File: config.mk
export PLATFORM = asap7
export DESIGN_NAME = geri_yaz_asamasi_flat
export DESIGN_NICKNAME = d
export VERILOG_FILES = /design/src/rtl/geri_yaz_asamasi_if.sv /design/src/rtl/geri_yaz_asamasi.sv /design/src/flat_wrapper.sv
export SDC_FILE = /design/constraint.sdc
export NUM_CORES = 1
export LEC_CHECK = 0
export BUFFER_PORTS_ARGS = -buffer_cell BUFx2_ASAP7_75t_R
export CORE_MARGIN = 1.5
export CORE_UTILIZATION = 46
export CORNER = BC
export DETAILED_ROUTE_END_ITERATION = 10
export PLACE_DENSITY = 0.92
export SYNTH_ARGS = -nofsm -noshare
export SYNTH_HDL_FRONTEND = slang
export SYNTH_SLANG_ARGS = --single-unit
File: constraint.sdc
# times in ps, capacitances in fF
create_clock -name clk_i -period 125 [get_ports clk_i]
set_clock_uncertainty 15 [all_clocks]
set_input_delay 6.25 -clock clk_i [delete_from_list [all_inputs] [get_ports clk_i]]
set_output_delay 6.25 -clock clk_i [all_outputs]
set_load 2 [all_outputs]
File: src/rtl/geri_yaz_asamasi_if.sv
// rtl/geri_yaz_asamasi_if.sv - execute-to-writeback input bundle and register-file write request bundle
// master drives the execute-side candidates and observes the write request; slave is the write-back stage.
interface geri_yaz_asamasi_if;
   logic [4:0]  yrt_rd_adres_i;
   logic [31:0] yrt_rd_deger_i;
   logic [2:0]  yrt_mikroislem_i;
   logic [31:0] yrt_carpma_deger_i;
   logic [30:0] yrt_ps_artmis_i;
   logic [4:0]  cyo_yaz_adres_o;
   logic [31:0] cyo_yaz_deger_o;
   logic        cyo_yaz_yazmac_o;

   modport master (
      output yrt_rd_adres_i, yrt_rd_deger_i, yrt_mikroislem_i,
             yrt_carpma_deger_i, yrt_ps_artmis_i,
      input  cyo_yaz_adres_o, cyo_yaz_deger_o, cyo_yaz_yazmac_o
   );

   modport slave (
      input  yrt_rd_adres_i, yrt_rd_deger_i, yrt_mikroislem_i,
             yrt_carpma_deger_i, yrt_ps_artmis_i,
      output cyo_yaz_adres_o, cyo_yaz_deger_o, cyo_yaz_yazmac_o
   );
endinterface

File: src/rtl/geri_yaz_asamasi.sv
// rtl/geri_yaz_asamasi.sv - write-back stage: selects the retiring value and registers the register-file write
// One pipeline register between execute and decode; stall holds it, async reset clears it.
module geri_yaz_asamasi (
   input  logic                 clk_i,
   input  logic                 rst_ni,
   input  logic                 durdur_i,
   geri_yaz_asamasi_if.slave    bus
);

   localparam logic [2:0] MO_YOK   = 3'b000;
   localparam logic [2:0] MO_ALU   = 3'b001;
   localparam logic [2:0] MO_CARP  = 3'b010;
   localparam logic [2:0] MO_BAGLA = 3'b011;

   logic [31:0] secili_deger;
   logic        secili_yazmac;

   always_comb begin
      secili_deger  = 32'h0000_0000;
      secili_yazmac = 1'b0;
      case (bus.yrt_mikroislem_i)
         MO_ALU: begin
            secili_deger  = bus.yrt_rd_deger_i;
            secili_yazmac = 1'b1;
         end
         MO_CARP: begin
            secili_deger  = bus.yrt_carpma_deger_i;
            secili_yazmac = 1'b1;
         end
         MO_BAGLA: begin
            secili_deger  = {bus.yrt_ps_artmis_i, 1'b0};
            secili_yazmac = 1'b1;
         end
         default: begin
            secili_deger  = 32'h0000_0000;
            secili_yazmac = 1'b0;
         end
      endcase
      // x0 is hardwired to zero, so never request a write to it
      if (bus.yrt_rd_adres_i == 5'd0) begin
         secili_yazmac = 1'b0;
      end
   end

   always_ff @(posedge clk_i or negedge rst_ni) begin
      if (!rst_ni) begin
         bus.cyo_yaz_adres_o  <= 5'd0;
         bus.cyo_yaz_deger_o  <= 32'h0000_0000;
         bus.cyo_yaz_yazmac_o <= 1'b0;
      end else if (!durdur_i) begin
         bus.cyo_yaz_adres_o  <= bus.yrt_rd_adres_i;
         bus.cyo_yaz_deger_o  <= secili_deger;
         bus.cyo_yaz_yazmac_o <= secili_yazmac;
      end
   end

endmodule

File: src/flat_wrapper.sv
// flat-port wrapper written by rule: the top's interface ports become plain ports
module geri_yaz_asamasi_flat 
  (clk_i, rst_ni, durdur_i, bus_yrt_rd_adres_i, bus_yrt_rd_deger_i, bus_yrt_mikroislem_i, bus_yrt_carpma_deger_i, bus_yrt_ps_artmis_i, bus_cyo_yaz_adres_o, bus_cyo_yaz_deger_o, bus_cyo_yaz_yazmac_o);
  geri_yaz_asamasi_if bus_i ();
  input  logic clk_i;
  input  logic rst_ni;
  input  logic durdur_i;
  input wire logic [$bits(bus_i.yrt_rd_adres_i)-1:0] bus_yrt_rd_adres_i;
  input wire logic [$bits(bus_i.yrt_rd_deger_i)-1:0] bus_yrt_rd_deger_i;
  input wire logic [$bits(bus_i.yrt_mikroislem_i)-1:0] bus_yrt_mikroislem_i;
  input wire logic [$bits(bus_i.yrt_carpma_deger_i)-1:0] bus_yrt_carpma_deger_i;
  input wire logic [$bits(bus_i.yrt_ps_artmis_i)-1:0] bus_yrt_ps_artmis_i;
  output wire logic [$bits(bus_i.cyo_yaz_adres_o)-1:0] bus_cyo_yaz_adres_o;
  output wire logic [$bits(bus_i.cyo_yaz_deger_o)-1:0] bus_cyo_yaz_deger_o;
  output wire logic [$bits(bus_i.cyo_yaz_yazmac_o)-1:0] bus_cyo_yaz_yazmac_o;
  assign bus_i.yrt_rd_adres_i = bus_yrt_rd_adres_i;
  assign bus_i.yrt_rd_deger_i = bus_yrt_rd_deger_i;
  assign bus_i.yrt_mikroislem_i = bus_yrt_mikroislem_i;
  assign bus_i.yrt_carpma_deger_i = bus_yrt_carpma_deger_i;
  assign bus_i.yrt_ps_artmis_i = bus_yrt_ps_artmis_i;
  assign bus_cyo_yaz_adres_o = bus_i.cyo_yaz_adres_o;
  assign bus_cyo_yaz_deger_o = bus_i.cyo_yaz_deger_o;
  assign bus_cyo_yaz_yazmac_o = bus_i.cyo_yaz_yazmac_o;
  geri_yaz_asamasi u_core (.clk_i(clk_i), .rst_ni(rst_ni), .durdur_i(durdur_i), .bus(bus_i));
endmodule
==> summary.txt, run 1 <==
Worst setup path
  • Critical path cell sequence: INVx1 -> BUFx3
  • CP max-delay cell: DFFASRHQNx1
  • CP Class: register to primary output
  • R2R setup slack: -4 ps
  • Endpoint class of the critical path: primary output
  • Critical Path RT: 104 ps
  • Crit-path max FO: 2
  • Crit path arrival time: between 100 and 150 ps
  • R2R Path Start: u_core.bus.cyo_yaz_deger_o[6]$_DFFE_PN0N_
  • Critical path buffers and inverters: 2
  • CP peak stage delay: 48 ps
  • Worst reg2reg path depth: 4
  • Critical Path Source Type: register
  • RR Endpoint: u_core.bus.cyo_yaz_deger_o[6]$_DFFE_PN0N_
  • Critical path's top delay family: flip-flops

Timing
  • Worst slew margin: 60.3%
  • Slew Limit Fails: 0
  • Hold slack final: 2.47 ps
  • Setup ws final: -11.6 ps
  • Post-route clock period utilization: 109%
  • Final Hold Viols: 0
  • Worst Tran Pin Value: 127 ps
  • Setup Viol. Count Final: 46
  • Fmax: 7320 MHz
  • RSZ-0062 raised after global routing: yes
  • Tmin final: ~140 ps

Floorplan
  • Starting density of the core: between 40 and 50%
  • Chip height: 11.3 um
  • I/O Pins: 144
  • Die width: 11.3 um
  • Row count: 30
  • Die ar.: 127 um^2
  • Core area: between 60 and 70 um^2

Layout
  • Post-Route Utilization: between 90% and 100%
  • Area growth syn-to-layout: 104%
  • # fillers: between 100 and 150
  • Net count reported at finish: 742
  • Ant diodes: 0
  • Share of layout cells above drive strength 1: roughly 72%

Detailed routing
  • DR vias: 4651
  • Post-DR wirelength/cell: 2.50 um
  • Final WL: about 1.7 mm
  • First-pass DRT Iterations: 5
  • Via density: 6.67
  • DRC Markers: 0
  • ANT nets after route: 0
  • First DRT Iteration DRCs: 102

Clock tree
  • CTS tree: built
  • Clock root buffer master: BUFx2
  • H-tree Lvls: 2
  • Clock Pin Slew Worst Setup and Hold Paths: 26 ps
  • Skew-Pair Late Insertion Delay: 39 ps
  • CTS buffer count: 5
  • Sink Count: 38
  • Clock Tree Buf Depth: 2

Power and ir drop
  • Internal: 877 uW
  • PwrDens: ~20000 nW/um^2
  • Sequential power share: 30.1%
  • Leakage: 33.7 nW
  • Part of the power in combinational logic: a little under half
  • Sw frac: 31.9%
  • Worst IR Drop VDD: 7.02 mV
  • Sw Pwr: 412 uW
  • Power share of the clock group: 24.1%

Min path
  • Hold Crit Depth: 5
  • Hold WC Path Type: input pin to register
  • Hold_sp: bus_yrt_carpma_deger_i[16]
  • Hold endpoint: u_core.bus.cyo_yaz_deger_o[16]$_DFFE_PN0N_

Logic synthesis
  • Ys flop type: DFFASRHQNx1
  • Async set or reset register ratio after synthesis: 100%
  • Mapped Cells: 216
  • Average cell area after synthesis: 0.145 um^2
  • Fraction of the yosys area taken by sequential cells: a little under half
  • Seq cells post-synth: 38
  • Mapped Area: 31.4 um^2
  • Synth Warn #: 1
  • Post-synthesis cell type count: 24

GRT
  • Largest net degree at the start of global routing: 39
  • First-pass GRT wire length: 1.72 mm
  • GRT Residual Overflow: 0
  • Vias in the first global route: about 3.6k
  • Global-route usage over all layers: 10.9%

Placement
  • IO Port Bufs: 143
  • Detail Placement HPWL: roughly 780 um
  • Setup WS pre-CTS: -10.2 ps
  • Placer Congestion: 0.544

Job
  • Max-cap check violation count: 0

Outcome
  • Violations in the final reports: setup timing
  • Outcome: finished, violations left
power groups by stage:
stage / clock [mW] / combinational, mW / sequential [mW]
2_1_floorplan: 0 / 0.197 / 0.392
3_3_place_gp: 0 / 0.347 / 0.393
3_5_place_dp: 0 / 0.352 / 0.394
4_1_cts: 0.302 / 0.467 / 0.384
5_1_grt: 0.323 / 0.604 / 0.388
6_report: 0.310 / 0.591 / 0.388
cell families after synthesis:
kind of cell,share of synthesized area [%]
other,0.139
buffers and inverters,9.80
AND/OR/NAND/NOR,9.20
AO/OA/AOI/OAI,34.9
flip-flops,45.9
registers in the layout, indices dropped and copies added (netlist names):
signal	flops
u_core.bus.cyo_yaz_deger_o	32
u_core.bus.cyo_yaz_adres_o	5
u_core.bus.cyo_yaz_yazmac_o	1
worst reg2reg max path, stage delays in order, from the launching register on:
cell and delay, ps:
DFFASRHQNx1 45, INVx1 12, BUFx3 14, BUFx3 12, AO222x2 21
final cells by class:
class / instances / area, um^2 / share of cell area (%)
tie: 38 / 1.66 / 2.60
timing repair buffer: 389 / 29.6 / 46.2
tap: 60 / 1.75 / 2.73
inverter: 42 / 1.90 / 2.96
sequential: 38 / 14.4 / 22.5
clock buffer: 8 / 0.846 / 1.32
multi-input combinational: 122 / 13.9 / 21.6
cells in the final DEF, fill, tap and decap left out, types with 5 or more instances in the layout:
master | synthesis | routed
DFFASRHQNx1 | 38 | 38
AO221x2 | 5 | 5
TIEHIx1 | 1 | 38
AO21x2 | 11 | 11
INVx1 | 38 | 38
BUFx3 | 3 | 64
AO222x2 | 9 | 9
AND2x2 | 22 | 22
AO21x1 | 26 | 26
BUFx2 | 7 | 327
AO22x1 | 32 | 32
OA21x2 | 6 | 6
cells in the mapped netlist (2+ instances only):
cell | n | share of area [%]
INVx1 | 38 | 5.3
AO21x1 | 26 | 7.2
AND4x2 | 2 | 0.74
BUFx3 | 3 | 0.84
AO32x1 | 2 | 0.74
BUFx2 | 7 | 1.6
AO221x2 | 5 | 2.6
AO222x2 | 9 | 5.0
OA21x2 | 6 | 2.0
INVx2 | 4 | 0.74
BUFx6f | 2 | 0.93
AND2x2 | 22 | 6.1
AO22x1 | 32 | 13
AO21x2 | 11 | 3.6
DFFASRHQNx1 | 38 | 46
through the flow:
step	TNS, ps	instances	total power [mW]	cell area (um^2)
6_report	-289	697	1.29	64.0
3_5_place_dp	-220	458	0.745	45.5
4_1_cts	-94.7	582	1.15	55.6
2_1_floorplan	0	253	0.589	33.0
5_1_grt	-422	697	1.31	64.0
3_3_place_gp	-167	458	0.739	45.5
metal layers:
layer  GRT usage [%]  wire, um
M2              19.1       403
M4              4.05       247
M3              23.6       875
M7                 0        18
M6                 0         5
M5              6.27       190
how the worst max path moves through the flow:
stage                                                 endpoint                                       start  slack [ps]  depth (start not counted)
floorplan            u_core.bus.cyo_yaz_deger_o[0]$_DFFE_PN0N_                     bus_yrt_mikroislem_i[0]           7                          5
global placement     u_core.bus.cyo_yaz_deger_o[3]$_DFFE_PN0N_                                    durdur_i          -7                          5
detailed placement  u_core.bus.cyo_yaz_deger_o[19]$_DFFE_PN0N_                                    durdur_i         -10                          5
CTS                                     bus_cyo_yaz_deger_o[5]   u_core.bus.cyo_yaz_deger_o[5]$_DFFE_PN0N_          -5                          2
global route                           bus_cyo_yaz_deger_o[27]  u_core.bus.cyo_yaz_deger_o[27]$_DFFE_PN0N_         -14                          2
finish                                 bus_cyo_yaz_deger_o[27]  u_core.bus.cyo_yaz_deger_o[27]$_DFFE_PN0N_         -12                          2
timing repair:
action                     4_1_cts  5_1_grt
pin swaps                        0        0
hold buffers                   104      112
gates resized for setup         38        0
setup endpoints to repair       38       38
hold endpoints to repair        76       30
setup buffers                   12        3
(Power assumes the default switching activity.)
==> run 2: changes to the inputs <==
Settings changed: PLACE_DENSITY 0.92 to unset, PLACE_DENSITY_LB_ADDON set to 0.08, REMOVE_ABC_BUFFERS set to 1.
==> run 2 against run 1 <==
Compared with the run above: the run still ends with setup timing unresolved; routed wire length down 8.6%; flip-flop and latch count unchanged; cell area down 0.84%; utilization down 0.81 points; sequential share of layout area up 0.19 points; first-iteration DRC count up 37%; fmax down 1.6%; register-to-register slack about the same; die area unchanged.
==> summary.txt, run 2 (synthesized netlist as in run 1, its figures left out) <==
Outcome
  • Outcome: finished, violations left
  • Violations in the final reports: setup timing

Layout
  • Top flop regs: u_core.bus.cyo_yaz_deger_o: 32 flops, u_core.bus.cyo_yaz_adres_o: 5 flops, u_core.bus.cyo_yaz_yazmac_o: 1 flops
  • Largest reg by FF count: u_core.bus.cyo_yaz_deger_o
  • Most common cell after layout, fill and taps aside: BUFx2
  • Max reg flops: 32
  • Commonest cells after routing, fill and taps aside: 323 x BUFx2, 63 x BUFx3, 38 x INVx1, 38 x DFFASRHQNx1, 38 x TIEHIx1
  • Ant diodes: 0
  • Share of layout cells above drive strength 1: a little under three quarters
  • FF+latch area: 14.4 um^2
  • Net count reported at finish: 736
  • # fillers: 146
  • Area of the multi-input gates: 13.9 um^2
  • Area growth syn-to-layout: 102%

GRT
  • Grt M3 use: approximately 20%
  • Largest net degree at the start of global routing: 39
  • M2 GRT Util: 19.3%
  • Global-route usage over all layers: 10.2%
  • Vias in the first global route: 3500
  • GRT Residual Overflow: 0
  • GRT M4 Usage: 4.56%
  • Global routing's busiest layer: M3
  • First-pass GRT wire length: 1.65 mm

Detailed routing
  • First-pass DRT Iterations: 4
  • First DRT Iteration DRCs: 140
  • DRC Markers: 0
  • DR vias: roughly 4.6k
  • Final WL: 1.59 mm
  • Via density: 6.63
  • Post-DR wirelength/cell: approximately 2.3 um
  • ANT nets after route: 0

Worst setup path
  • R2R Path Start: u_core.bus.cyo_yaz_deger_o[25]$_DFFE_PN0N_
  • Crit path arrival time: 118 ps
  • CP Class: register to primary output
  • Critical Path RT: 104 ps
  • Critical Path Source Type: register
  • Crit-path max FO: 2
  • Endpoint class of the critical path: primary output
  • Worst Setup SP: u_core.bus.cyo_yaz_deger_o[28]$_DFFE_PN0N_

Timing
  • Slew Limit Fails: 0
  • Setup ws final: -13.8 ps
  • Fmax: 7200 MHz
  • Setup Viol. Count Final: 42
  • Tmin final: 139 ps
  • Worst slew margin: just under 60%
  • Final Hold Viols: 0
  • Post-route clock period utilization: 111%
  • Worst Tran Pin Value: 135 ps
  • RSZ-0062 raised after global routing: yes

Clock tree
  • CTS buffer count: 5
  • H-tree Lvls: 2
  • Clock Pin Slew Worst Setup and Hold Paths: 29 ps
  • Clock Tree Buf Depth: 2
  • Skew-Pair Late Insertion Delay: 40 ps
  • Clock root buffer master: BUFx2
  • Sink Count: 38
  • CTS tree: built

Placement
  • Setup WS pre-CTS: -11.3 ps
  • Placer Congestion: 0.520
  • IO Port Bufs: 143
  • Detail Placement HPWL: 741 um

Floorplan
  • Die ar.: 127 um^2
  • Row count: 30
  • Chip height: roughly 11 um
  • Starting density of the core: 47.2%
  • Core area: 66.5 um^2
  • I/O Pins: 144
  • Die width: 11.3 um

Power and ir drop
  • Total power: 1.29 mW
  • PwrDens: between 20000 and 25000 nW/um^2
  • Worst IR Drop VDD: between 9 and 10 mV
  • Leakage: 33.2 nW

Job
  • Max-cap check violation count: 0

Min path
  • Hold WC Path Type: input pin to register
  • Hold_sp: bus_yrt_ps_artmis_i[0]
run 2: what timing repair did:
action	CTS	global route
resized for setup	38	0
hold buffers	104	110
endpoints found under the setup margin	38	39
endpoints found under the hold margin	76	34
setup buffers	7	4
run 2: power breakdown:
group	switching (mW)	leakage [nW]	total [mW]	internal, mW
clock	0.163	0.723	0.330	0.167
sequential	0.0153	4.15	0.386	0.371
combinational	0.232	28.4	0.578	0.345
run 2: path summary, 6_finish.rpt:
kind                                                              end  slack, ps  cells after the start
max                                           bus_cyo_yaz_deger_o[28]        -14                      2
min                         u_core.bus.cyo_yaz_deger_o[1]$_DFFE_PN0N_        0.2                      5
max reg2reg                u_core.bus.cyo_yaz_deger_o[25]$_DFFE_PN0N_         -3                      4
min in group asynchronous   u_core.bus.cyo_yaz_adres_o[3]$_DFFE_PN0N_         14                      5
min reg2reg                   u_core.bus.cyo_yaz_yazmac_o$_DFFE_PN0N_         40                      2
max in group asynchronous  u_core.bus.cyo_yaz_deger_o[10]$_DFFE_PN0N_         47                      5
run 2: through the flow:
| step | utilization [%] | cell area (um^2) | setup TNS (ps) | cells | hold WS [ps] |
|---|---|---|---|---|---|
| 2_1_floorplan | - | 31.8 | 0 | 240 | -25.7 |
| 3_3_place_gp | 68.4 | 45.5 | -281 | 459 | 5.73 |
| 3_5_place_dp | 68.4 | 45.5 | -300 | 459 | 6.09 |
| 4_1_cts | 83.0 | 55.2 | -138 | 578 | -27.5 |
| 5_1_grt | 95.4 | 63.5 | -388 | 691 | -0.657 |
| 6_report | 95.4 | 63.5 | -275 | 691 | 0.173 |
run 2: worst max-delay path, cell delays in order (launching register included):
cell,delay [ps]
DFFASRHQNx1,46
INVx1,14
BUFx3,17
run 2: area by class of cell:
class	instances	area share, %
Inverter	42	2.99
Tap cell	60	2.76
Multi-Input combinational cell	122	21.8
Tie cell	38	2.62
Sequential cell	38	22.7
Clock inverter	1	0.115
Timing Repair Buffer	383	45.7
Clock buffer	7	1.31
run 2: routing by layer:
layer | wire length [um] | part of all wire (%)
M2 | 401 | 25
M3 | 779 | 49
M4 | 270 | 17
M5 | 138 | 8.7
M6 | 0 | 0
M7 | 0 | 0
==> run 3: changes to the inputs <==
Settings changed: CORE_UTILIZATION 46 to 47, CTS_BUF_LIST set to BUFx8_ASAP7_75t_R.
==> run 3 against run 2 <==
Compared with the run above: the run ends with hold timing, setup timing unresolved; via count shrank 14%; fmax grew 8.4%; die area shrank 1.6%; routed wire length shrank 20%; total power shrank 1.2%; sequential share of layout area grew 1.9 points; non-clock buffer count shrank 64; global-route usage shrank 0.064 points; setup slack gained 11 ps; critical path type unchanged; critical endpoint is now bus_cyo_yaz_deger_o[7].
==> summary.txt, run 3 (synthesized netlist as in run 1, its figures left out) <==
Floorplan
  • I/O Pins: 144
  • Starting density of the core: 49.1%
  • Die ar.: 125 um^2
  • Row count: 29
  • Core area: about 64 um^2
  • Chip height: ~11 um
  • Die width: 11.2 um

Placement
  • Placed cell area: 45.4 um^2
  • Detail Placement HPWL: between 700 and 800 um
  • IO Port Bufs: 143
  • Placer Congestion: 0.543

Detailed routing
  • ANT nets after route: 0
  • First-pass DRT Iterations: 4
  • DRT M2 WL: approximately 360 um
  • Detail Route M4 WL: 188 um
  • DR vias: 3939
  • Via density: about 6.3
  • Final WL: 1.28 mm
  • DR WL M3: 623 um
  • DRC Markers: 0
  • First DRT Iteration DRCs: 120
  • Post-DR wirelength/cell: 2.05 um

Worst setup path
  • Worst reg2reg path depth: 4
  • CP Class: register to primary output
  • Critical Path Source Type: register
  • Endpoint class of the critical path: primary output
  • Critical Path RT: just over 100 ps
  • Crit path arrival time: 107 ps
  • Crit-path max FO: 2

Clock tree
  • H-tree Lvls: 2
  • Clock Tree Buf Depth: 2
  • Clock Pin Slew Worst Setup and Hold Paths: approximately 12 ps
  • Clock root buffer master: BUFx8
  • CTS tree: built
  • CTS buffer count: 5
  • Sink Count: 38
  • Skew-Pair Late Insertion Delay: between 30 and 40 ps

GRT
  • Global-route usage over all layers: about 10%
  • Vias in the first global route: 3504
  • Largest net degree at the start of global routing: 39
  • GRT Residual Overflow: 0
  • First-pass GRT wire length: 1.64 mm

Timing
  • Worst Tran Pin Value: 143 ps
  • Setup TNS: -7.54 ps
  • Slew Limit Fails: 0
  • Fmax: 7810 MHz
  • Tmin final: roughly 130 ps
  • Hold slack final: -0.311 ps
  • Setup ws final: -3.06 ps
  • Worst slew margin: 55.5%
  • Post-route clock period utilization: 102%
  • RSZ-0062 raised after global routing: yes
  • Final Hold Viols: 1
  • Setup Viol. Count Final: 7

Layout
  • Top flop regs: u_core.bus.cyo_yaz_deger_o: 32 flops, u_core.bus.cyo_yaz_adres_o: 5 flops, u_core.bus.cyo_yaz_yazmac_o: 1 flops
  • Area growth syn-to-layout: 87.0%
  • Ant diodes: 0
  • Final Cell Area: 58.7 um^2
  • Max reg flops: 32
  • # fillers: 213
  • Largest reg by FF count: u_core.bus.cyo_yaz_deger_o
  • Commonest cells after routing, fill and taps aside: 275 x BUFx2, 42 x BUFx3, 39 x INVx1
  • Share of layout cells above drive strength 1: 68.4%
  • Net count reported at finish: 672
  • Most common cell after layout, fill and taps aside: BUFx2

Min path
  • Hold WC Path Type: input pin to register
  • Hold Crit Depth: 4

Job
  • Max-cap check violation count: 0

Outcome
  • Outcome: finished, violations left
  • Violations in the final reports: hold timing, setup timing

Power and ir drop
  • Leakage: a little over 30 nW
  • PwrDens: 21800 nW/um^2
  • Worst IR Drop VDD: 7.74 mV
==> run 3: worst paths after layout <==
kind	from	to	slack (ps)
min reg2reg	u_core.bus.cyo_yaz_deger_o[29]$_DFFE_PN0N_	u_core.bus.cyo_yaz_deger_o[29]$_DFFE_PN0N_	35
max in group asynchronous	rst_ni	u_core.bus.cyo_yaz_adres_o[4]$_DFFE_PN0N_	42
min in group asynchronous	rst_ni	u_core.bus.cyo_yaz_deger_o[0]$_DFFE_PN0N_	15
max reg2reg	u_core.bus.cyo_yaz_deger_o[14]$_DFFE_PN0N_	u_core.bus.cyo_yaz_deger_o[14]$_DFFE_PN0N_	-1
max	u_core.bus.cyo_yaz_deger_o[7]$_DFFE_PN0N_	bus_cyo_yaz_deger_o[7]	-3
min	bus_yrt_rd_deger_i[22]	u_core.bus.cyo_yaz_deger_o[22]$_DFFE_PN0N_	-0.3
==> run 3: where the power goes <==
part | internal, mW | switching, mW | leakage [nW]
sequential | 0.374 | 0.0137 | 4.15
combinational | 0.302 | 0.205 | 25.0
clock | 0.221 | 0.163 | 0.962
==> run 3: what timing repair did <==
action | CTS | global route
endpoints found under the setup margin | 0 | 26
gates resized for setup | 0 | 26
setup buffers | 0 | 3
hold buffers | 101 | 57
endpoints found under the hold margin | 76 | 30
==> run 3: cell type report <==
cell class	count	area, um^2	area share [%]
Clock buffer	6	1.05	1.79
Clock inverter	2	0.102	0.174
Inverter	42	1.90	3.23
Multi-Input combinational cell	122	13.9	23.6
Sequential cell	38	14.4	24.6
Tap cell	58	1.69	2.88
Tie cell	38	1.66	2.83
Timing Repair Buffer	319	24.0	40.9
==> run 3: worst max-delay path, stage by stage (launching register included) <==
cell	delay [ps]
DFFASRHQNx1	42
INVx1	12
BUFx3	16
==> run 3: through the flow <==
step	hold slack [ps]	util [%]	power [mW]	instances	setup WS (ps)
2_1_floorplan	-25.7	-	0.572	240	2.83
3_3_place_gp	4.65	71.0	0.739	456	-8.62
3_5_place_dp	5.71	71.0	0.743	456	-10.0
4_1_cts	-15.2	84.4	1.20	565	0.450
5_1_grt	0.280	91.9	1.31	625	-4.64
6_report	-0.311	91.9	1.28	625	-3.06
==> run 3: metal layers <==
layer / track usage, % / vias to the layer above / part of all wire, %
M4: 5.23 / 83 / 15
M3: 20.4 / 407 / 49
M2: 18.9 / 2020 / 28
M5: 5.50 / 0 / 8.0
M1: - / 1429 / -
M6: 0 / 0 / 0
M7: 0 / - / 0
